Note: the PDK is modified. The flow below ran on IHP SG13G2 with a modified .lib file, in which the cells' delays, pin capacitances and power were randomly rescaled. The results are therefore not those of the original IHP SG13G2. The other PDK files (.lef, .gds, wire RC) are unchanged.

--- config.mk ---
export PLATFORM = ihp-sg13g2
export DESIGN_NAME = multdiv_seq
export DESIGN_NICKNAME = d
export VERILOG_FILES = /design/src/rtl/multdiv_pkg.sv /design/src/rtl/div_restore_step.sv /design/src/rtl/multdiv_seq.sv
export SDC_FILE = /design/constraint.sdc
export NUM_CORES = 1
export LEC_CHECK = 0
export BUFFER_PORTS_ARGS = -buffer_cell sg13g2_buf_4
export CAP_MARGIN = 20
export CORE_MARGIN = 20
export CORE_UTILIZATION = 61
export DETAILED_ROUTE_END_ITERATION = 16
export LIB_FILES = /design/modified/sg13g2_stdcell_typ_1p20V_25C.lib
export PLACE_DENSITY = 0.92
export SYNTH_ARGS = -nofsm -noshare
export SYNTH_HDL_FRONTEND = slang
export SYNTH_SLANG_ARGS = --single-unit
--- constraint.sdc ---
create_clock -name Clk -period 9 [get_ports Clk]
set_clock_uncertainty 0.05 [all_clocks]
set_input_delay 2.25 -clock Clk [delete_from_list [all_inputs] [get_ports Clk]]
set_output_delay 2.25 -clock Clk [all_outputs]
set_load 0.02 [all_outputs]
--- src/rtl/multdiv_pkg.sv ---
// Shared operation/state types and default operand width for the MULT/DIV sequencer.
package multdiv_pkg;
    localparam int MD_WIDTH = 32;

    typedef enum logic {
        MD_MULT = 1'b0,
        MD_DIV  = 1'b1
    } md_op_t;

    typedef enum logic [2:0] {
        IDLE,
        LOAD,
        RUN,
        FIXUP,
        DONE
    } md_state_t;
endpackage

--- src/rtl/div_restore_step.sv ---
// One restoring-division iteration: shift {R,Q} left, trial-subtract the divisor magnitude.
module div_restore_step
    import multdiv_pkg::*;
#(
    parameter int WIDTH = MD_WIDTH
) (
    input  logic [WIDTH-1:0] remIn,
    input  logic [WIDTH-1:0] quoIn,
    input  logic [WIDTH-1:0] divisor,
    output logic [WIDTH-1:0] remOut,
    output logic [WIDTH-1:0] quoOut
);
    logic [WIDTH:0]   shifted;
    logic [WIDTH-1:0] trial;
    logic             fits;

    // The shifted remainder needs one extra bit when the divisor uses the full width.
    assign shifted = {remIn, quoIn[WIDTH-1]};
    assign fits    = shifted >= {1'b0, divisor};
    assign trial   = shifted[WIDTH-1:0] - divisor;
    assign remOut  = fits ? trial : shifted[WIDTH-1:0];
    assign quoOut  = {quoIn[WIDTH-2:0], fits};
endmodule

--- src/rtl/multdiv_seq.sv ---
// Multicycle MULT/DIV sequencer producing HI/LO results with a fixed WIDTH+3 cycle latency.
// Optional MULTDIV_UNSIGNED_EN adds the Uns input selecting MULTU/DIVU.
//
// state | meaning
// IDLE  | waiting for Start; operands captured on the accepting edge
// LOAD  | divide-by-zero check, accumulator/abs-value setup
// RUN   | one Booth or restoring step per cycle, WIDTH cycles
// FIXUP | sign correction for DIV, unsigned correction for MULTU, result registers load
// DONE  | result valid, HI/LO write strobes
module multdiv_seq
    import multdiv_pkg::*;
#(
    parameter int WIDTH = MD_WIDTH
) (
    input  logic             Clk,
    input  logic             Reset,
    input  logic             Start,
    input  logic             Op,
`ifdef MULTDIV_UNSIGNED_EN
    input  logic             Uns,
`endif
    input  logic [WIDTH-1:0] A,
    input  logic [WIDTH-1:0] B,
    output logic             Busy,
    output logic             Done,
    output logic             DivZero,
    output logic [WIDTH-1:0] HiOut,
    output logic [WIDTH-1:0] LoOut,
    output logic             HiWrite,
    output logic             LoWrite
);
    localparam int CW = $clog2(WIDTH + 1);

    md_state_t        state, stateNext;
    md_op_t           opQ;
    logic [WIDTH-1:0] opA, opB;
    logic [WIDTH:0]   accHi;
    logic [WIDTH-1:0] accLo;
    logic             boothBit;
    logic [CW-1:0]    count;
    logic             signQ, signR;
    logic             uns;
    logic             divByZero;
    logic [WIDTH:0]   aExt, boothSum;
    logic [WIDTH-1:0] remNext, quoNext;

`ifdef MULTDIV_UNSIGNED_EN
    logic unsQ;
    always_ff @(posedge Clk or negedge Reset) begin
        if (!Reset)
            unsQ <= 1'b0;
        else if (state == IDLE && Start)
            unsQ <= Uns;
    end
    assign uns = unsQ;
`else
    assign uns = 1'b0;
`endif

    assign divByZero = (opQ == MD_DIV) && (opB == '0);
    assign aExt      = {opA[WIDTH-1] & ~uns, opA};

    always_comb begin
        boothSum = accHi;
        case ({accLo[0], boothBit})
            2'b01:   boothSum = accHi + aExt;
            2'b10:   boothSum = accHi - aExt;
            default: boothSum = accHi;
        endcase
    end

    div_restore_step #(.WIDTH(WIDTH)) uStep (
        .remIn  (accHi[WIDTH-1:0]),
        .quoIn  (accLo),
        .divisor(opB),
        .remOut (remNext),
        .quoOut (quoNext)
    );

    always_ff @(posedge Clk or negedge Reset) begin
        if (!Reset)
            state <= IDLE;
        else
            state <= stateNext;
    end

    always_comb begin
        stateNext = state;
        Busy      = (state != IDLE);
        Done      = 1'b0;
        DivZero   = 1'b0;
        case (state)
            IDLE:  if (Start) stateNext = LOAD;
            LOAD: begin
                if (divByZero) begin
                    DivZero   = 1'b1;
                    stateNext = IDLE;
                end else begin
                    stateNext = RUN;
                end
            end
            RUN:   if (count == CW'(1)) stateNext = FIXUP;
            FIXUP: stateNext = DONE;
            DONE: begin
                Done      = 1'b1;
                stateNext = IDLE;
            end
            default: stateNext = IDLE;
        endcase
    end

    assign HiWrite = Done;
    assign LoWrite = Done;

    always_ff @(posedge Clk or negedge Reset) begin
        if (!Reset) begin
            opQ      <= MD_MULT;
            opA      <= '0;
            opB      <= '0;
            accHi    <= '0;
            accLo    <= '0;
            boothBit <= 1'b0;
            count    <= '0;
            signQ    <= 1'b0;
            signR    <= 1'b0;
            HiOut    <= '0;
            LoOut    <= '0;
        end else begin
            case (state)
                IDLE: begin
                    if (Start) begin
                        opQ <= md_op_t'(Op);
                        opA <= A;
                        opB <= B;
                    end
                end
                LOAD: begin
                    count    <= CW'(WIDTH);
                    accHi    <= '0;
                    boothBit <= 1'b0;
                    if (opQ == MD_MULT) begin
                        accLo <= opB;
                        signQ <= 1'b0;
                        signR <= 1'b0;
                    end else begin
                        // opB is reused as the divisor magnitude from here on
                        accLo <= (!uns && opA[WIDTH-1]) ? -opA : opA;
                        opB   <= (!uns && opB[WIDTH-1]) ? -opB : opB;
                        signQ <= !uns && (opA[WIDTH-1] ^ opB[WIDTH-1]);
                        signR <= !uns && opA[WIDTH-1];
                    end
                end
                RUN: begin
                    count <= count - CW'(1);
                    if (opQ == MD_MULT) begin
                        {accHi, accLo, boothBit} <= {boothSum[WIDTH], boothSum, accLo};
                    end else begin
                        accHi <= {1'b0, remNext};
                        accLo <= quoNext;
                    end
                end
                FIXUP: begin
                    if (opQ == MD_MULT) begin
                        // Booth treats B as signed; an unsigned B with its top bit set owes A<<WIDTH
                        HiOut <= accHi[WIDTH-1:0] + ((uns && opB[WIDTH-1]) ? opA : '0);
                        LoOut <= accLo;
                    end else begin
                        HiOut <= signR ? -accHi[WIDTH-1:0] : accHi[WIDTH-1:0];
                        LoOut <= signQ ? -accLo : accLo;
                    end
                end
                default: ;
            endcase
        end
    end
endmodule

--- ihp-sg13g2_excerpts/config.mk ---
# Excerpt of ihp-sg13g2/config.mk
# A value set with ?= is a default, which the design's own settings replace.
export DONT_USE_CELLS += \
sg13g2_lgcp_1 \
sg13g2_sighold \
sg13g2_slgcp_1 \
sg13g2_dfrbp_2
export IO_PLACER_V ?= Metal2
export IO_PLACER_H ?= Metal3
export CORE_MARGIN ?= 17.5
export PLACE_DENSITY ?= 0.65
export MIN_ROUTING_LAYER    ?= Metal2
export MAX_ROUTING_LAYER    ?= Metal5
--- ihp-sg13g2_excerpts/tech.lef ---
# Excerpt of ihp-sg13g2/lef/sg13g2_tech.lef
LAYER Metal2
  TYPE ROUTING ;
  DIRECTION VERTICAL ;
  PITCH 0.48 ;
  WIDTH 0.20 ;
END Metal2
LAYER Metal3
  TYPE ROUTING ;
  DIRECTION HORIZONTAL ;
  PITCH 0.42 ;
  WIDTH 0.20 ;
END Metal3
LAYER Metal4
  TYPE ROUTING ;
  DIRECTION VERTICAL ;
  PITCH 0.48 ;
  WIDTH 0.20 ;
END Metal4
LAYER Metal5
  TYPE ROUTING ;
  DIRECTION HORIZONTAL ;
  PITCH 0.42 ;
  WIDTH 0.20 ;
END Metal5
# Excerpt of ihp-sg13g2/lef/sg13g2_stdcell.lef
SITE CoreSite
  CLASS CORE ;
  SIZE 0.48 BY 3.78 ;
END CoreSite
--- ihp-sg13g2_excerpts/setRC.tcl ---
# Excerpt of ihp-sg13g2/setRC.tcl
# kohm/um and pF/um, for estimates until the routed wires are extracted.
set_layer_rc -layer Metal2 -resistance 2.53519E-03 -capacitance 1.69121E-04
set_layer_rc -layer Metal3 -resistance 1.54329E-03 -capacitance 1.82832E-04
set_layer_rc -layer Metal4 -resistance 6.31424E-04 -capacitance 1.66454E-04
set_layer_rc -layer Metal5 -resistance 6.84051E-04 -capacitance 8.57431E-05
set_wire_rc -signal -resistance 2.07259E-03 -capacitance 1.73072E-04
set_wire_rc -clock -resistance 2.48603E-03 -capacitance 1.44812E-04
--- ihp-sg13g2_excerpts/modified/cells.lib ---
/* modified .lib (not the original values) */
/* An excerpt, not the whole library; the values are the modified ones that the flow read. It holds,
   for a selection of cell families, the type with the most instances after synthesis (run 1). It
   also covers part of the worst setup path after layout (run 1). Some of that path's arcs have
   their delay table, with only the index points near the path's slews and loads. Further tables are
   examples, with their first few index points only. Everything else is left out. */
/* /design/modified/sg13g2_stdcell_typ_1p20V_25C.lib (modified) */
library (sg13g2_stdcell_typ_1p20V_25C) {
  delay_model : table_lookup;
  capacitive_load_unit (1,pf);
  leakage_power_unit : "1pW";
  time_unit : "1ns";
  voltage_unit : "1V";
  input_threshold_pct_fall : 50;
  input_threshold_pct_rise : 50;
  nom_voltage : 1.2;
  output_threshold_pct_fall : 50;
  output_threshold_pct_rise : 50;
  slew_lower_threshold_pct_fall : 20;
  slew_lower_threshold_pct_rise : 20;
  slew_upper_threshold_pct_fall : 80;
  slew_upper_threshold_pct_rise : 80;
  power_lut_template (POWER_7x7ds1) {
    variable_1 : input_transition_time;
    variable_2 : total_output_net_capacitance;
  }
  lu_table_template (TIMING_DELAY_7x7ds1) {
    variable_1 : input_net_transition;
    variable_2 : total_output_net_capacitance;
  }
  power_lut_template (passive_POWER_7x1ds1) {
    variable_1 : input_transition_time;
  }
  cell (sg13g2_a21oi_1) {
    area : 9.072;
    cell_leakage_power : 51.5147;
    pin (Y) {
      direction : "output";
      function : "!((A1*A2)+B1)";
      timing () {
        related_pin : "A1";
        timing_sense : negative_unate;
        timing_type : combinational;
        cell_rise (TIMING_DELAY_7x7ds1) {
          index_1 ("0.0186, 0.0966");
          index_2 ("0.001, 0.0234, 0.039");
          values ( \
            "0.0450338, 0.171555, 0.257987", \
            "0.0697419, 0.202716, 0.289554" \
          );
        }
      }
    }
    pin (A1) {
      direction : "input";
      capacitance : 0.00274267;
    }
    pin (A2) {
      direction : "input";
      capacitance : 0.00277504;
    }
    pin (B1) {
      direction : "input";
      capacitance : 0.00261924;
    }
  }
  cell (sg13g2_and2_1) {
    area : 9.072;
    cell_leakage_power : 99.0792;
    pin (X) {
      direction : "output";
      function : "(A*B)";
      timing () {
        related_pin : "A";
        timing_sense : positive_unate;
        timing_type : combinational;
        cell_rise (TIMING_DELAY_7x7ds1) {
          index_1 ("0.0186, 0.0966");
          index_2 ("0.001, 0.0234, 0.039");
          values ( \
            "0.0861867, 0.175607, 0.232421", \
            "0.128033, 0.218719, 0.275434" \
          );
        }
      }
    }
    pin (A) {
      direction : "input";
      capacitance : 0.00292394;
    }
    pin (B) {
      direction : "input";
      capacitance : 0.00291654;
    }
  }
  cell (sg13g2_buf_1) {
    area : 7.2576;
    cell_leakage_power : 56.2617;
    pin (X) {
      direction : "output";
      function : "A";
    }
    pin (A) {
      direction : "input";
      capacitance : 0.00205968;
    }
  }
  cell (sg13g2_buf_4) {
    area : 14.5152;
    pin (X) {
      direction : "output";
      function : "A";
      timing () {
        related_pin : "A";
        timing_sense : positive_unate;
        timing_type : combinational;
        cell_rise (TIMING_DELAY_7x7ds1) {
          index_1 ("0.0966, 0.174");
          index_2 ("0.001, 0.0936");
          values ( \
            "0.132823, 0.223438", \
            "0.167641, 0.261174" \
          );
        }
      }
    }
    pin (A) {
      direction : "input";
      capacitance : 0.00336896;
    }
  }
  cell (sg13g2_dfrbpq_1) {
    area : 48.9888;
    cell_leakage_power : 199.101;
    pin (Q) {
      direction : "output";
      function : "IQ";
      timing () {
        related_pin : "CLK";
        timing_sense : non_unate;
        timing_type : rising_edge;
        cell_fall (TIMING_DELAY_7x7ds1) {
          index_1 ("0.0186, 0.0966");
          index_2 ("0.001, 0.0234, 0.039");
          values ( \
            "0.151199, 0.204936, 0.238856", \
            "0.188056, 0.241916, 0.275971" \
          );
        }
      }
    }
    pin (CLK) {
      direction : "input";
      capacitance : 0.00312974;
      internal_power () {
        rise_power (passive_POWER_7x1ds1) {
          index_1 ("0.0186, 0.0966, 0.174");
          values ( \
            "0.0163493, 0.0157775, 0.0158166" \
          );
        }
      }
    }
    pin (D) {
      direction : "input";
      capacitance : 0.00160417;
    }
    pin (RESET_B) {
      direction : "input";
      capacitance : 0.00574793;
    }
    ff (IQ,IQN) {
      clear : "RESET_B'";
      clocked_on : "CLK";
      next_state : "D";
    }
  }
  cell (sg13g2_inv_1) {
    area : 5.4432;
    cell_leakage_power : 23.3112;
    pin (Y) {
      direction : "output";
      function : "!(A)";
    }
    pin (A) {
      direction : "input";
      capacitance : 0.00263805;
    }
  }
  cell (sg13g2_inv_2) {
    area : 7.2576;
    pin (Y) {
      direction : "output";
      function : "!(A)";
      timing () {
        related_pin : "A";
        timing_sense : negative_unate;
        timing_type : combinational;
        cell_rise (TIMING_DELAY_7x7ds1) {
          index_1 ("0.0186, 0.0966, 0.174");
          index_2 ("0.001, 0.0468, 0.078");
          values ( \
            "0.0244981, 0.115494, 0.174742", \
            "0.046119, 0.173601, 0.235225", \
            "0.0566173, 0.219344, 0.288363" \
          );
        }
      }
    }
    pin (A) {
      direction : "input";
      capacitance : 0.00522089;
    }
  }
  cell (sg13g2_mux2_1) {
    area : 18.144;
    cell_leakage_power : 120.706;
    pin (X) {
      direction : "output";
      function : "(!S*A0)+(S*A1)";
      timing () {
        related_pin : "A0";
        timing_sense : positive_unate;
        timing_type : combinational;
        cell_rise (TIMING_DELAY_7x7ds1) {
          index_1 ("0.0186, 0.0966, 0.174");
          index_2 ("0.001, 0.0234, 0.039");
          values ( \
            "0.0629876, 0.119291, 0.154682", \
            "0.0913016, 0.14787, 0.183338", \
            "0.110569, 0.16785, 0.203431" \
          );
        }
      }
    }
    pin (A0) {
      direction : "input";
      capacitance : 0.00322544;
    }
    pin (A1) {
      direction : "input";
      capacitance : 0.00334615;
    }
    pin (S) {
      direction : "input";
      capacitance : 0.00585836;
    }
  }
  cell (sg13g2_nand2_1) {
    area : 7.2576;
    cell_leakage_power : 31.6858;
    pin (Y) {
      direction : "output";
      function : "!(A*B)";
      timing () {
        related_pin : "A";
        timing_sense : negative_unate;
        timing_type : combinational;
        cell_fall (TIMING_DELAY_7x7ds1) {
          index_1 ("0.0186, 0.0966");
          index_2 ("0.001, 0.0234");
          values ( \
            "0.0295463, 0.121659", \
            "0.0518726, 0.162287" \
          );
        }
      }
    }
    pin (A) {
      direction : "input";
      capacitance : 0.00294365;
    }
    pin (B) {
      direction : "input";
      capacitance : 0.00303768;
    }
  }
  cell (sg13g2_nor2_1) {
    area : 7.2576;
    cell_leakage_power : 61.3634;
    pin (Y) {
      direction : "output";
      function : "!(A+B)";
    }
    pin (A) {
      direction : "input";
      capacitance : 0.00285824;
    }
    pin (B) {
      direction : "input";
      capacitance : 0.00274392;
    }
  }
  cell (sg13g2_nor2_2) {
    area : 10.8864;
    pin (Y) {
      direction : "output";
      function : "!(A+B)";
      timing () {
        related_pin : "B";
        timing_sense : negative_unate;
        timing_type : combinational;
        cell_rise (TIMING_DELAY_7x7ds1) {
          index_1 ("0.0186, 0.0966");
          index_2 ("0.001, 0.0234");
          values ( \
            "0.0245381, 0.0784606", \
            "0.0407521, 0.105261" \
          );
        }
      }
    }
    pin (A) {
      direction : "input";
      capacitance : 0.00545512;
    }
    pin (B) {
      direction : "input";
      capacitance : 0.00526806;
    }
  }
  cell (sg13g2_o21ai_1) {
    area : 9.072;
    cell_leakage_power : 81.0496;
    pin (Y) {
      direction : "output";
      function : "!((A1+A2)*B1)";
      timing () {
        related_pin : "A1";
        timing_sense : negative_unate;
        timing_type : combinational;
        cell_rise (TIMING_DELAY_7x7ds1) {
          index_1 ("0.0186, 0.0966");
          index_2 ("0.001, 0.0234");
          values ( \
            "0.0761993, 0.254935", \
            "0.108697, 0.291876" \
          );
        }
      }
      internal_power () {
        related_pin : "B1";
        rise_power (POWER_7x7ds1) {
          index_1 ("0.0186, 0.0966, 0.174");
          index_2 ("0.001, 0.0234");
          values ( \
            "0.00179519, 0.00233957", \
            "0.00163261, 0.00208938", \
            "0.00178979, 0.00193604" \
          );
        }
      }
    }
    pin (A1) {
      direction : "input";
      capacitance : 0.00421444;
    }
    pin (A2) {
      direction : "input";
      capacitance : 0.00417575;
    }
    pin (B1) {
      direction : "input";
      capacitance : 0.00401204;
    }
  }
  cell (sg13g2_or2_1) {
    area : 9.072;
    cell_leakage_power : 59.7454;
    pin (X) {
      direction : "output";
      function : "(A+B)";
      timing () {
        related_pin : "B";
        timing_sense : positive_unate;
        timing_type : combinational;
        cell_fall (TIMING_DELAY_7x7ds1) {
          index_1 ("0.0966, 0.174, 0.3294");
          index_2 ("0.001, 0.0234, 0.039");
          values ( \
            "0.159269, 0.247888, 0.296733", \
            "0.189871, 0.280535, 0.329694", \
            "0.234511, 0.329252, 0.378709" \
          );
        }
      }
    }
    pin (A) {
      direction : "input";
      capacitance : 0.00239469;
    }
    pin (B) {
      direction : "input";
      capacitance : 0.00222821;
    }
  }
  cell (sg13g2_xnor2_1) {
    area : 14.5152;
    cell_leakage_power : 126.599;
    pin (Y) {
      direction : "output";
      function : "!(A^B)";
      timing () {
        related_pin : "A";
        timing_sense : non_unate;
        timing_type : combinational;
        cell_rise (TIMING_DELAY_7x7ds1) {
          index_1 ("0.0186, 0.0966, 0.174");
          index_2 ("0.001, 0.0234, 0.039");
          values ( \
            "0.0500444, 0.171502, 0.254239", \
            "0.0753828, 0.201096, 0.284169", \
            "0.0911234, 0.226658, 0.310448" \
          );
        }
      }
      internal_power () {
        related_pin : "B";
        rise_power (POWER_7x7ds1) {
          index_1 ("0.0186, 0.0966, 0.174");
          index_2 ("0.001, 0.0234, 0.039");
          values ( \
            "0.0105797, 0.0105357, 0.0102957", \
            "0.0101312, 0.0103409, 0.01029", \
            "0.0101387, 0.0103594, 0.0102863" \
          );
        }
      }
    }
    pin (A) {
      direction : "input";
      capacitance : 0.00725211;
    }
    pin (B) {
      direction : "input";
      capacitance : 0.00656392;
    }
  }
}
(results with the modified .lib)
# Word-level counts from Yosys, hierarchy flattened
# Index checks and enable logic that the tools add are counted.
# word_totals
register_bits	206
inputBits	68
# op_classes
n_addsub	8
n_reduce_logical	11
n_lt_le_gt_ge	1
bitwise_logic	1
eq_ne	12
mux	28
# ops
cell	n
$mux W32	11
$pmux W33 S2	2
$neg A32 Y32	4
$pmux W32 S2	2
$add A33 B33 Y33	1
$ge A33 B32 Y1	1
$mux W33	1
$sub A33 B33 Y33	1
$logic_not A32 Y1	1
$sub A32 B32 Y32	1
$pmux W3 S4	1
$pmux W6 S2	1
$ne A2 B2 Y1 const B	5
$eq A3 B2 Y1 const B	2
$eq A6 B1 Y1 const B	1
$mux W1	6
$mux W3	2
$reduce_and A2 Y1	3
$sub A6 B1 Y6 const B	1
$reduce_and A4 Y1	1
$reduce_bool A2 Y1	2
$eq A3 B1 Y1 const B	1
$eq A3 B3 Y1 const B	1
$logic_not A3 Y1	1
8 further kinds	8

# Longest topological paths before layout
# Gate-level depths: netlist (run 1).
# depth
depth_word	4
mapped_depth	28
mapped_depth_nobuf	20

# Cells and area by module
# A second synthesis (run 1) with hierarchy kept.
# hier_totals
cells_unflattened	2641
hier_area_um2	34542.6
# by_module_without_submodules
mod	seq_area_each_um2	instances	cells_each	area_per_inst_um2
multdiv_seq	10091.7	1	2154	29547.7
div_restore_step	0.0	1	487	4994.9

# Least setup slack after synthesis (run 1)
# OpenSTA, ideal clock, no wires.
# synth_path
path_kind	flip-flop to output port
from	register opB[1]
to	output DivZero
n_path_buf	5
stages_incl_launch_ff	24
t_arrival_ps	2685
setup_slack_ps	4015
cell_sequence	dfrbpq_1 -> buf_4 -> nor2_2 -> nand2_1 -> or4_1 -> buf_1 -> or2_1 -> buf_2 -> nor2_2 -> nand3_1 -> buf_4 -> nor4_1 -> nor2b_1 -> nand2_2 -> nor3_2 -> nand2_1 -> nor4_1 -> nand2_1 -> nor2_1 -> nand2_1 -> nor2_1 -> nand2b_1 -> buf_2 -> nor4_1
# synth_between
elab_chain_len	4
# synth_lines
element	line_no	text
from (decl)	multdiv_seq.sv:36	logic [WIDTH-1:0] opA, opB;
from (signal assigned)	multdiv_seq.sv:148	opB <= (!uns && opB[WIDTH-1]) ? -opB : opB;
$logic_not A32 Y1	multdiv_seq.sv:60	assign divByZero = (opQ == MD_DIV) && (opB == '0);
$logic_and A1 B1 Y1	multdiv_seq.sv:60	
$mux W1	multdiv_seq.sv:95	if (divByZero) begin
$mux W1	multdiv_seq.sv:92	case (state)
to (decl)	multdiv_seq.sv:26	output logic DivZero,
# No other way between the ends.

# Worst setup path in the final report (run 1)
# layout_path
from	register opB[2]
to	output DivZero
# The elaborated chain is that of the path after synthesis.

# The excerpt's cells in the synthesized netlist (run 1)
# synth_cell_usage
lib_cell	n	area_um2
o21ai_1	345	3129.8
nand2_1	253	1836.2
buf_1	227	1647.5
nor2_1	210	1524.1
dfrbpq_1	206	10091.7
xnor2_1	180	2612.7
a21oi_1	140	1270.1
inv_1	93	506.2
and2_1	42	381.0
buf_4	28	406.4
mux2_1	26	471.7
or2_1	24	217.7
inv_2	4	29.0
nor2_2	3	32.7
types not in the excerpt (24)	631	7035.1
total	2412	31192.0

# Cell delays on the worst setup path of the routed design (run 1)
# Extracted parasitics: loads include the wires, and delays are computed at the effective capacitance, not at the whole load.
# layout_path_start
path_kind	flip-flop to output port
launch_clock_arrival_ns	0.3704
# layout_path_arcs
lib_cell	arc	edge_in_out	input_wire_delay_ns	input_transition_ns	fanout	output_load_pF	cell_delay_ns
dfrbpq_1	CLK->Q	rise->fall	0.0000	0.0329	7	0.0346	0.2355
inv_2	A->Y	fall->rise	0.0006	0.1090	5	0.0210	0.1059
nand2_1	A->Y	rise->fall	0.0002	0.0877	2	0.0072	0.0792
or4_1	D->X	fall->fall	0.0001	0.0605	3	0.0143	0.2784
or2_1	B->X	fall->fall	0.0002	0.1058	3	0.0146	0.2169
nor2_2	B->Y	fall->rise	0.0002	0.0842	4	0.0210	0.0942
nand3_1	C->Y	rise->fall	0.0001	0.0863	5	0.0272	0.2369
nor4_1	D->Y	fall->rise	0.0006	0.2391	3	0.0101	0.1936
nor2b_1	B_N->Y	rise->rise	0.0000	0.1979	3	0.0171	0.1788
nand2_2	B->Y	rise->fall	0.0003	0.1304	4	0.0218	0.1154
nor3_2	C->Y	fall->rise	0.0002	0.0952	3	0.0125	0.0968
nand2_1	B->Y	rise->fall	0.0001	0.0938	6	0.0259	0.1705
nor4_1	D->Y	fall->rise	0.0003	0.1672	3	0.0145	0.2214
nand2_1	B->Y	rise->fall	0.0002	0.2357	3	0.0127	0.1489
nor2_1	B->Y	fall->rise	0.0001	0.1058	3	0.0148	0.1190
nand2_1	B->Y	rise->fall	0.0001	0.1149	4	0.0152	0.1299
nor2_1	B->Y	fall->rise	0.0000	0.1233	2	0.0078	0.0861
nand2b_1	B->Y	rise->fall	0.0000	0.0753	5	0.0241	0.1579
nor4_1	D->Y	fall->rise	0.0002	0.1454	1	0.0040	0.1148
buf_4	A->X	rise->rise	0.0000	0.1208	1	0.0281	0.1702
# layout_path_end
t_arrival_ns	3.5251
required_ns	6.7000
setup_slack_ns	3.1749

(results with the modified .lib)
==> results of run 1 <==
[critical path, cell delays in order (launching register included)]
cell,delay (ps)
dfrbpq_1,240
inv_2,110
nand2_1,80
or4_1,280
or2_1,220
nor2_2,90
nand3_1,240
nor4_1,190
nor2b_1,180
nand2_2,120
nor3_2,100
nand2_1,170
nor4_1,220
nand2_1,150
nor2_1,120
nand2_1,130
nor2_1,90
nand2b_1,160
nor4_1,110
buf_4,170
[cells in the mapped netlist (61+ instances only)]
library cell  instances  share of area
a221oi_1             61          0.028
nand2_1             253          0.059
a21oi_1             140          0.041
nor3_1               75          0.022
inv_1                93          0.016
nand2b_1             79          0.023
dfrbpq_1            206           0.32
a22oi_1              79          0.027
nor2_1              210          0.049
buf_1               227          0.053
o21ai_1             345           0.10
buf_2                69          0.020
xnor2_1             180          0.084
[metrics by stage]
step	worst slack, ps	hold slack, ps	instances	cell area (um2)
floorplan	4020	203	2412	31200
global placement	3860	215	2461	32200
detailed placement	3720	222	2461	32200
CTS	3280	231	2495	33600
global route	2880	258	2495	33600
finish	3170	231	2495	33600
[final timing paths]
check                      slack (ps)   endpoint      from  depth (start not counted)
max                              3170    DivZero    opB[2]                         19
min                               230   count[5]  count[5]                          1
max reg2reg                      4520  accHi[30]    opA[2]                         18
min reg2reg                       230   count[5]  count[5]                          1
max in group asynchronous        5310   LoOut[3]     Reset                          6
min in group asynchronous        2030  HiOut[22]     Reset                          1
[state kept, by name, summed over array words and instances (netlist names)]
name / flops
HiOut: 32
signQ: 1
accHi: 33
opQ: 1
opB: 32
boothBit: 1
LoOut: 32
accLo: 32
opA: 32
signR: 1
count: 6
state: 3
[power groups by stage]
stage / Sequential [W] / Clock [W] / Combinational [W]
2_1_floorplan: 0.00284 / 0 / 0.00321
3_3_place_gp: 0.00301 / 0 / 0.00367
3_5_place_dp: 0.00303 / 0 / 0.00380
4_1_cts: 0.00302 / 0.00103 / 0.00383
5_1_grt: 0.00306 / 0.00107 / 0.00421
6_report: 0.00303 / 0.00104 / 0.00392
[metal layers]
layer / track usage / up-vias
Metal4: 0.0102 / 29
Metal3: 0.206 / 1199
Metal5: 0 / -
Metal2: 0.320 / 8167
Metal1: - / 8424
[cell usage in the layout (no fill, tap or decap), drive strengths merged]
cell type / n
buf: 410
o21ai: 345
nand2: 254
nor2: 213
dfrbpq: 206
xnor2: 180
a21oi: 145
inv: 97
nand2b: 80
a22oi: 79
nor3: 77
a221oi: 61
xor2: 56
nand3: 53
and2: 43
nor2b: 35
mux2: 26
a21o: 26
nor4: 25
or2: 24
nand4: 19
or3: 16
nand3b: 7
or4: 7
and3: 5
mux4: 3
and4: 3
[logic make-up (layout without fill, tap and decap cells)]
logic type | Yosys count | count (layout) | synth area share
xor gates and xnor gates | 236 | 236 | 0.110
DFF | 206 | 206 | 0.324
AOI/OAI and AO/OA | 656 | 656 | 0.210
muxes | 29 | 29 | 0.0188
and+or+nand+nor | 861 | 861 | 0.233
buffers and inverters | 424 | 507 | 0.105
[layout make-up]
type / count / area (um2)
Sequential cell: 206 / 10100
Clock buffer: 34 / 1410
Multi-Input combinational cell: 1782 / 17800
Timing Repair Buffer: 376 / 3720
Inverter: 97 / 535
Fill cell: 2424 / 16700
==> flow_metrics.tcl, run 1 <==
set metrics [dict create \
    worstSetupStartpointType "flop" \
    io_pins 137 \
    wl_metal3_um 32000 \
    fin_crit_sh 0.647 \
    yosysSeqAreaShare 0.324 \
    synth.distinct_cells 38 \
    synth_warnings 1 \
    wirelength_um 72600 \
    pwr-share-seq 0.379 \
    grt_overflow 0 \
    hold_viol_final 0 \
    synthesis.area_um2 31200 \
    arrival_ps 3530 \
    dieArea_um2 70800 \
    cts_buffers 31 \
    nets 2562 \
    antenna_found_initial 0 \
    crit_required_ps 6700 \
    grt_pass1_vias 16400 \
    hold_class "flop to flop" \
    clkLatencyLatePin_ps 380 \
    syn-num-nets 2480 \
    fp.dieH_um 266 \
    rsz0062_at_grt "false" \
    post-dp-hpwl_um 57400 \
    period_minus_slack_ps 5830 \
    clkTransAtPathRegs_ps 30 \
    grt_usage 0.131 \
    avgRoutedWirePerCell_um 29.1 \
    cts_tree "done" \
    ir_worst_vdd_mv 6.70 \
    viasPerCell 7.14 \
    outcome "finished, final reports clean" \
    rows 59 \
    relSlewSlack 0.841 \
    power_w 0.00798 \
    cts_htree_levels 2 \
    ant_nets 0 \
    synthCells 2412 \
    switching_power_w 0.00281 \
    drt-metal2-wl_um 33100 \
    grt_max_degree 9 \
    portBuffers 136 \
    post_cts_resized 0 \
    die_w_um 266 \
    ctsHoldBuffers 0 \
    first_pass_iters 5 \
    drive_above_1_share 0.0758 \
    synth-seq-cells 206 \
    fp.coreArea_um2 50300 \
    clockBufferDepth 3 \
    initial_core_util 0.620 \
    netSwitchingFraction 0.352 \
    first_iter_violations 1690 \
    p_int_w 0.00517 \
    critical_path_class "flop to primary output" \
    combinationalPowerShare 0.491 \
    power.density_nw_per_um2 238 \
    cap_violations 0 \
    syn_area_per_cell_um2 12.9 \
    clkPwrFrac 0.130 \
    postCtsSetupBuffers 0 \
    slew_violations 0 \
    taps 0 \
    drc 0 \
    ys.flop_type "dfrbpq_1" \
    postLayoutCoreUtil 0.667 \
    grt_pass1_wl_um 112000 \
    cts-root-buf "buf_8" \
    path_max_fanout 7 \
    crit_path_end_kind "primary output" \
    tightest_slew_ps 400 \
    fmax_mhz 172 \
    setup-tns-final_ps 0 \
    top_layer_used "Metal5" \
    setup_viol 0 \
    route.metal4.wl_um 7250 \
    drv_fanout 0 \
    p_leak_nw 595 \
    vias 17800 \
    cts.sinks 206 \
    area_growth_pct 7.62 \
    diodes 0 \
    gp_congestion 0.531 \
]
Note: power is estimated with default switching activity, not from simulation.
==> inputs of run 2 (changes only) <==
--- a/config.mk
+++ b/config.mk
@@ -5,6 +5,7 @@
 export SDC_FILE = /design/constraint.sdc
 export NUM_CORES = 1
 export LEC_CHECK = 0
+export ABC_AREA = 1
 export BUFFER_PORTS_ARGS = -buffer_cell sg13g2_buf_4
 export CAP_MARGIN = 20
 export CORE_MARGIN = 20
==> constraint.sdc (replaced) <==
create_clock -name Clk -period 5.7 [get_ports Clk]
set_clock_uncertainty 0.05 [all_clocks]
set_input_delay 1.425 -clock Clk [delete_from_list [all_inputs] [get_ports Clk]]
set_output_delay 1.425 -clock Clk [all_outputs]
set_load 0.02 [all_outputs]
(results with the modified .lib)
==> run 2 against run 1 <==
Net effect:
- clock power grew 58%
- non-clock buffer count shrank 70
- global-route usage is 0.41 points lower
- cell count is 2.9% lower
- wire length fell by 11%
- critical path depth increased by 16
- critical endpoint unchanged
==> flow_metrics.tcl, run 2 <==
set metrics [dict create \
    most-common-layout-cells "nor2_1, a21oi_1, nand2_1, dfrbpq_1, inv_1" \
    fp.coreArea_um2 45800 \
    hold_viol_final 0 \
    largest_reg_flops 33 \
    first_pass_iters 5 \
    die_w_um 257 \
    postCtsSetupBuffers 0 \
    dpl.cell_count 2388 \
    rr_startpoint "accHi[0]" \
    yosys-top-cells-area "dfrbpq_1, nor2_1, a21oi_1" \
    path_delay_family "simple AND/OR/NAND/NOR gates" \
    ir_worst_vdd_mv 8.29 \
    cts-root-buf "buf_8" \
    layout_setup_ws_ps 722 \
    fp.dieH_um 257 \
    crit_path_end_kind "primary output" \
    clockBufferDepth 3 \
    hp-start "LoOut[14]" \
    worstSetupStartpointType "flop" \
    regMostFlops "accHi" \
    diodes 0 \
    final_common_cell "nor2_1" \
    fmax_mhz 201 \
    arrival_ps 3500 \
    path_max_fanout 4 \
    syn-num-nets 2354 \
    post_cts_resized 0 \
    pre_cts_slack_ps 1270 \
    r2r_slack_ps 1460 \
    grt_usage 0.127 \
    synth_area_leader_cell "dfrbpq_1" \
    ant_nets 0 \
    critical_path_class "flop to primary output" \
    grt_pass1_wl_um 100000 \
    synth.distinct_cells 33 \
    cts_htree_levels 2 \
    grt_pass1_vias 14900 \
    cts_tree "done" \
    setup-tns-final_ps 0 \
    synth_top_cells_by_count "nor2_1, a21oi_1, nand2_1" \
    synth_most_common_cell "nor2_1" \
    post-dp-hpwl_um 51800 \
    nets 2489 \
    relSlewSlack 0.807 \
    wirelength_um 64700 \
    cts.sinks 206 \
    ctsHoldBuffers 0 \
    io_pins 137 \
    synth-seq-cells 206 \
    p_leak_nw 519 \
    netlist.area_leader.share 0.352 \
    slowest_stage "dfrbpq_1" \
    r2r-end "accHi[15]" \
    dieArea_um2 65900 \
    crit_required_ps 4220 \
    drc 0 \
    initial_core_util 0.625 \
    final_cells 2422 \
    synthesis.area_um2 28600 \
    gp_congestion 0.515 \
    fin_crit_sh 0.873 \
    avgRoutedWirePerCell_um 26.7 \
    first_iter_violations 1370 \
    n_fill_cell 2269 \
    area_growth_pct 8.33 \
    period_minus_slack_ps 4980 \
    cpMostUsedCell "nor2_2" \
    rr_worst_depth 41 \
    antenna_found_initial 0 \
    viasPerCell 6.60 \
    cap_violations 0 \
    slowest_delay_ps 190 \
    taps 0 \
    slew_violations 0 \
    tightest_slew_ps 483 \
    hold_class "flop to flop" \
    rows 56 \
    setup_viol 0 \
    power.density_nw_per_um2 352 \
    drv_fanout 0 \
    yosysSeqAreaShare 0.352 \
    portBuffers 136 \
    min_to "LoOut[14]" \
    clkLatencyLatePin_ps 370 \
    synthCells 2286 \
    outcome "finished, final reports clean" \
    vias 16000 \
    cts_buffers 31 \
    ys.flop_type "dfrbpq_1" \
    drive_above_1_share 0.114 \
    clkTransAtPathRegs_ps 30 \
    critPathBufInv 4 \
    rsz0062_at_grt "false" \
    synth_warnings 1 \
    grt_max_degree 9 \
    hold_depth 2 \
    grt_overflow 0 \
    syn_area_per_cell_um2 12.5 \
]
run 2: changes by cell type in the layout (fill, tap and decap cells not counted), sizes merged, moves of 43 or more:
cell,previous run,this run
xnor2,180,105
inv,97,225
nor2b,35,91
nor2,213,515
buf,410,340
and2,43,0
a21oi,145,265
a22oi,79,28
o21ai,345,98
run 2: routing by layer:
metal	vias up	GRT usage	wire length, um
Metal1	7728	-	-
Metal2	7325	0.343	32800
Metal3	917	0.175	25600
Metal4	14	0.00900	6280
Metal5	-	0	71
run 2: how the worst max path moves through the flow:
stage / depth (start not counted) / startpoint / slack, ps / to
2_1_floorplan: 35 / opB[0] / 1730 / DivZero
3_3_place_gp: 35 / opB[1] / 1420 / DivZero
3_5_place_dp: 35 / opB[0] / 1270 / DivZero
4_1_cts: 35 / opB[1] / 800 / DivZero
5_1_grt: 35 / opB[1] / 260 / DivZero
6_report: 35 / opB[1] / 720 / DivZero
run 2: logic make-up (layout without fill, tap and decap cells):
group | Yosys count | count (layout) | share of synthesized area
buf+inv | 429 | 565 | 0.122
xor+xnor | 129 | 129 | 0.0654
compound gates | 449 | 449 | 0.156
flops | 206 | 206 | 0.352
simple gates | 1073 | 1073 | 0.304
run 2: per-stage QoR:
step,utilization,instance area (um2),hold slack (ps),power [W]
4_1_cts,0.677,31000,232,0.0109
2_1_floorplan,-,28600,224,0.00821
3_5_place_dp,0.646,29600,221,0.00919
6_report,0.677,31000,231,0.0109
5_1_grt,0.677,31000,244,0.0115
3_3_place_gp,0.646,29600,222,0.00901
run 2: final cells by class:
type                       instances  area, um2  area share
sequential                       206      10100       0.325
multi-input combinational       1651      15000       0.485
inverter                         225       1280      0.0411
timing repair buffer             306       3210       0.103
clock buffer                      34       1410      0.0455
run 2: worst register-to-register path, delay by kind of cell, from the launching register on:
kind | cells | stage delay [ps]
simple gates | 33 | 2580
buf+inv | 3 | 650
compound gates | 4 | 370
flops | 1 | 280
xor+xnor | 1 | 170
run 2: power breakdown:
part | switching, W | internal [W] | total (W)
logic | 0.00266 | 0.00190 | 0.00456
clock network | 0.000448 | 0.00119 | 0.00164
registers | 0.000422 | 0.00431 | 0.00473
==> inputs of run 3 (changes only) <==
--- a/config.mk
+++ b/config.mk
@@ -9,10 +9,11 @@
 export BUFFER_PORTS_ARGS = -buffer_cell sg13g2_buf_4
 export CAP_MARGIN = 20
 export CORE_MARGIN = 20
-export CORE_UTILIZATION = 61
+export CORE_UTILIZATION = 25
 export DETAILED_ROUTE_END_ITERATION = 16
 export LIB_FILES = /design/modified/sg13g2_stdcell_typ_1p20V_25C.lib
-export PLACE_DENSITY = 0.92
+export PLACE_DENSITY = 0.5
+export SLEW_MARGIN = 30
 export SYNTH_ARGS = -nofsm -noshare
 export SYNTH_HDL_FRONTEND = slang
 export SYNTH_SLANG_ARGS = --single-unit
(results with the modified .lib)
==> run 3 against run 2 <==
Net effect:
- sequential share of layout area shrank 0.14 points
- sequential power is essentially flat
- critical path type unchanged
- worst setup slack gained 71 ps
==> flow_metrics.tcl, run 3 (synthesis gave the netlist of run 2 again) <==
set metrics [dict create \
    outcome "finished, final reports clean" \
    area_growth_pct 8.78 \
    crit_path_end_kind "primary output" \
    antenna_found_initial 0 \
    dpl.cell_count 2391 \
    cpMostUsedCell "nor2_2" \
    first_pass_iters 5 \
    rr_worst_depth 42 \
    fp.coreArea_um2 112000 \
    die_w_um 379 \
    place_area_um2 29600 \
    postCtsSetupBuffers 0 \
    drt-metal2-wl_um 36800 \
    dieArea_um2 143000 \
    avgRoutedWirePerCell_um 30.6 \
    hp-start "LoOut[23]" \
    top_layer_used "Metal4" \
    power_w 0.0111 \
    drc 0 \
    ctsHoldBuffers 0 \
    vias 14700 \
    fmax_mhz 204 \
    slowest_delay_ps 200 \
    p_leak_nw 2310 \
    route.metal4.wl_um 790 \
    grt_max_degree 9 \
    worst_hold_slack_ps 232 \
    ant_nets 0 \
    cts.sinks 206 \
    tightest_slew_ps 722 \
    hold_depth 2 \
    power.density_nw_per_um2 357 \
    grt_pass1_vias 15500 \
    critical_path_class "flop to primary output" \
    rr_startpoint "accLo[31]" \
    hold_class "flop to flop" \
    most-common-layout-cells "nor2_1, a21oi_1, nand2_1, dfrbpq_1, inv_1" \
    rows 88 \
    largest_reg_flops 33 \
    path_max_fanout 4 \
    cts_tree "done" \
    grt_overflow 0 \
    rsz0062_at_grt "false" \
    cts_buffers 31 \
    nets 2492 \
    io_pins 137 \
    period_minus_slack_ps 4910 \
    post_cts_resized 0 \
    final_cells 2425 \
    clkLatencyLatePin_ps 310 \
    portBuffers 136 \
    relSlewSlack 0.712 \
    ir_worst_vdd_mv 8.14 \
    slowest_stage "dfrbpq_1" \
    regMostFlops "accHi" \
    worstSetupStartpointType "flop" \
    wirelength_um 74100 \
    r2r_slack_ps 1610 \
    first_iter_violations 624 \
    post-dp-hpwl_um 61200 \
    taps 0 \
    wl_metal3_um 36500 \
    setup-tns-final_ps 0 \
    viasPerCell 6.08 \
    fin_crit_sh 0.861 \
    crit_required_ps 4220 \
    drive_above_1_share 0.114 \
    cts-root-buf "buf_16" \
    cap_violations 0 \
    setup_viol 0 \
    arrival_ps 3430 \
    grt_usage 0.0661 \
    diodes 0 \
    cts_htree_levels 2 \
    fin_area_um2 31200 \
    min_to "LoOut[23]" \
    final_common_cell "nor2_1" \
    gp_congestion 0.516 \
    clockBufferDepth 3 \
    drv_fanout 0 \
    grt_pass1_wl_um 110000 \
    initial_core_util 0.255 \
    clkTransAtPathRegs_ps 30 \
    r2r-end "accHi[7]" \
    fp.dieH_um 379 \
    hold_viol_final 0 \
    slew_violations 0 \
]
[run 3: cell types whose count changed in the layout (fill, tap and decap cells not counted)]
cell and delta:
buf_16 +5, buf_1 +3, buf_8 -5
[run 3: stage by stage]
stage,setup WS [ps],util
2_1_floorplan,1730,-
3_3_place_gp,1190,0.264
3_5_place_dp,1150,0.264
4_1_cts,772,0.277
5_1_grt,288,0.277
6_report,794,0.277
[run 3: worst max-delay path by stage]
stage            from       to  slack [ps]  depth (start not counted)
6_report       opB[1]  DivZero         790                         35
5_1_grt        opB[1]  DivZero         290                         35
4_1_cts        opB[1]  DivZero         770                         35
3_5_place_dp   opB[1]  DivZero        1150                         35
3_3_place_gp   opB[1]  DivZero        1190                         35
2_1_floorplan  opB[0]  DivZero        1730                         35
[run 3: area by class of cell]
| type | instances | area [um2] |
|---|---|---|
| Fill cell | 7839 | 81200 |
| Timing Repair Buffer | 309 | 3230 |
| Clock buffer | 34 | 1520 |
| Sequential cell | 206 | 10100 |
| Inverter | 225 | 1280 |
| Multi-Input combinational cell | 1651 | 15000 |
[run 3: metal layers]
layer	GRT usage	vias up
Metal4	0	0
Metal3	0.119	141
Metal5	0	-
Metal2	0.148	6865
Metal1	-	7733
[run 3: power breakdown]
| part | switching (W) | internal, W | total, W |
|---|---|---|---|
| clock network | 0.000487 | 0.00130 | 0.00179 |
| registers | 0.000449 | 0.00431 | 0.00476 |
| logic | 0.00266 | 0.00191 | 0.00457 |
[run 3: critical path, delay by kind of cell (launching register included)]
family	cells	cell delay (ps)
flip-flops	1	200
AND/OR/NAND/NOR	31	2560
buffers and inverters	4	340
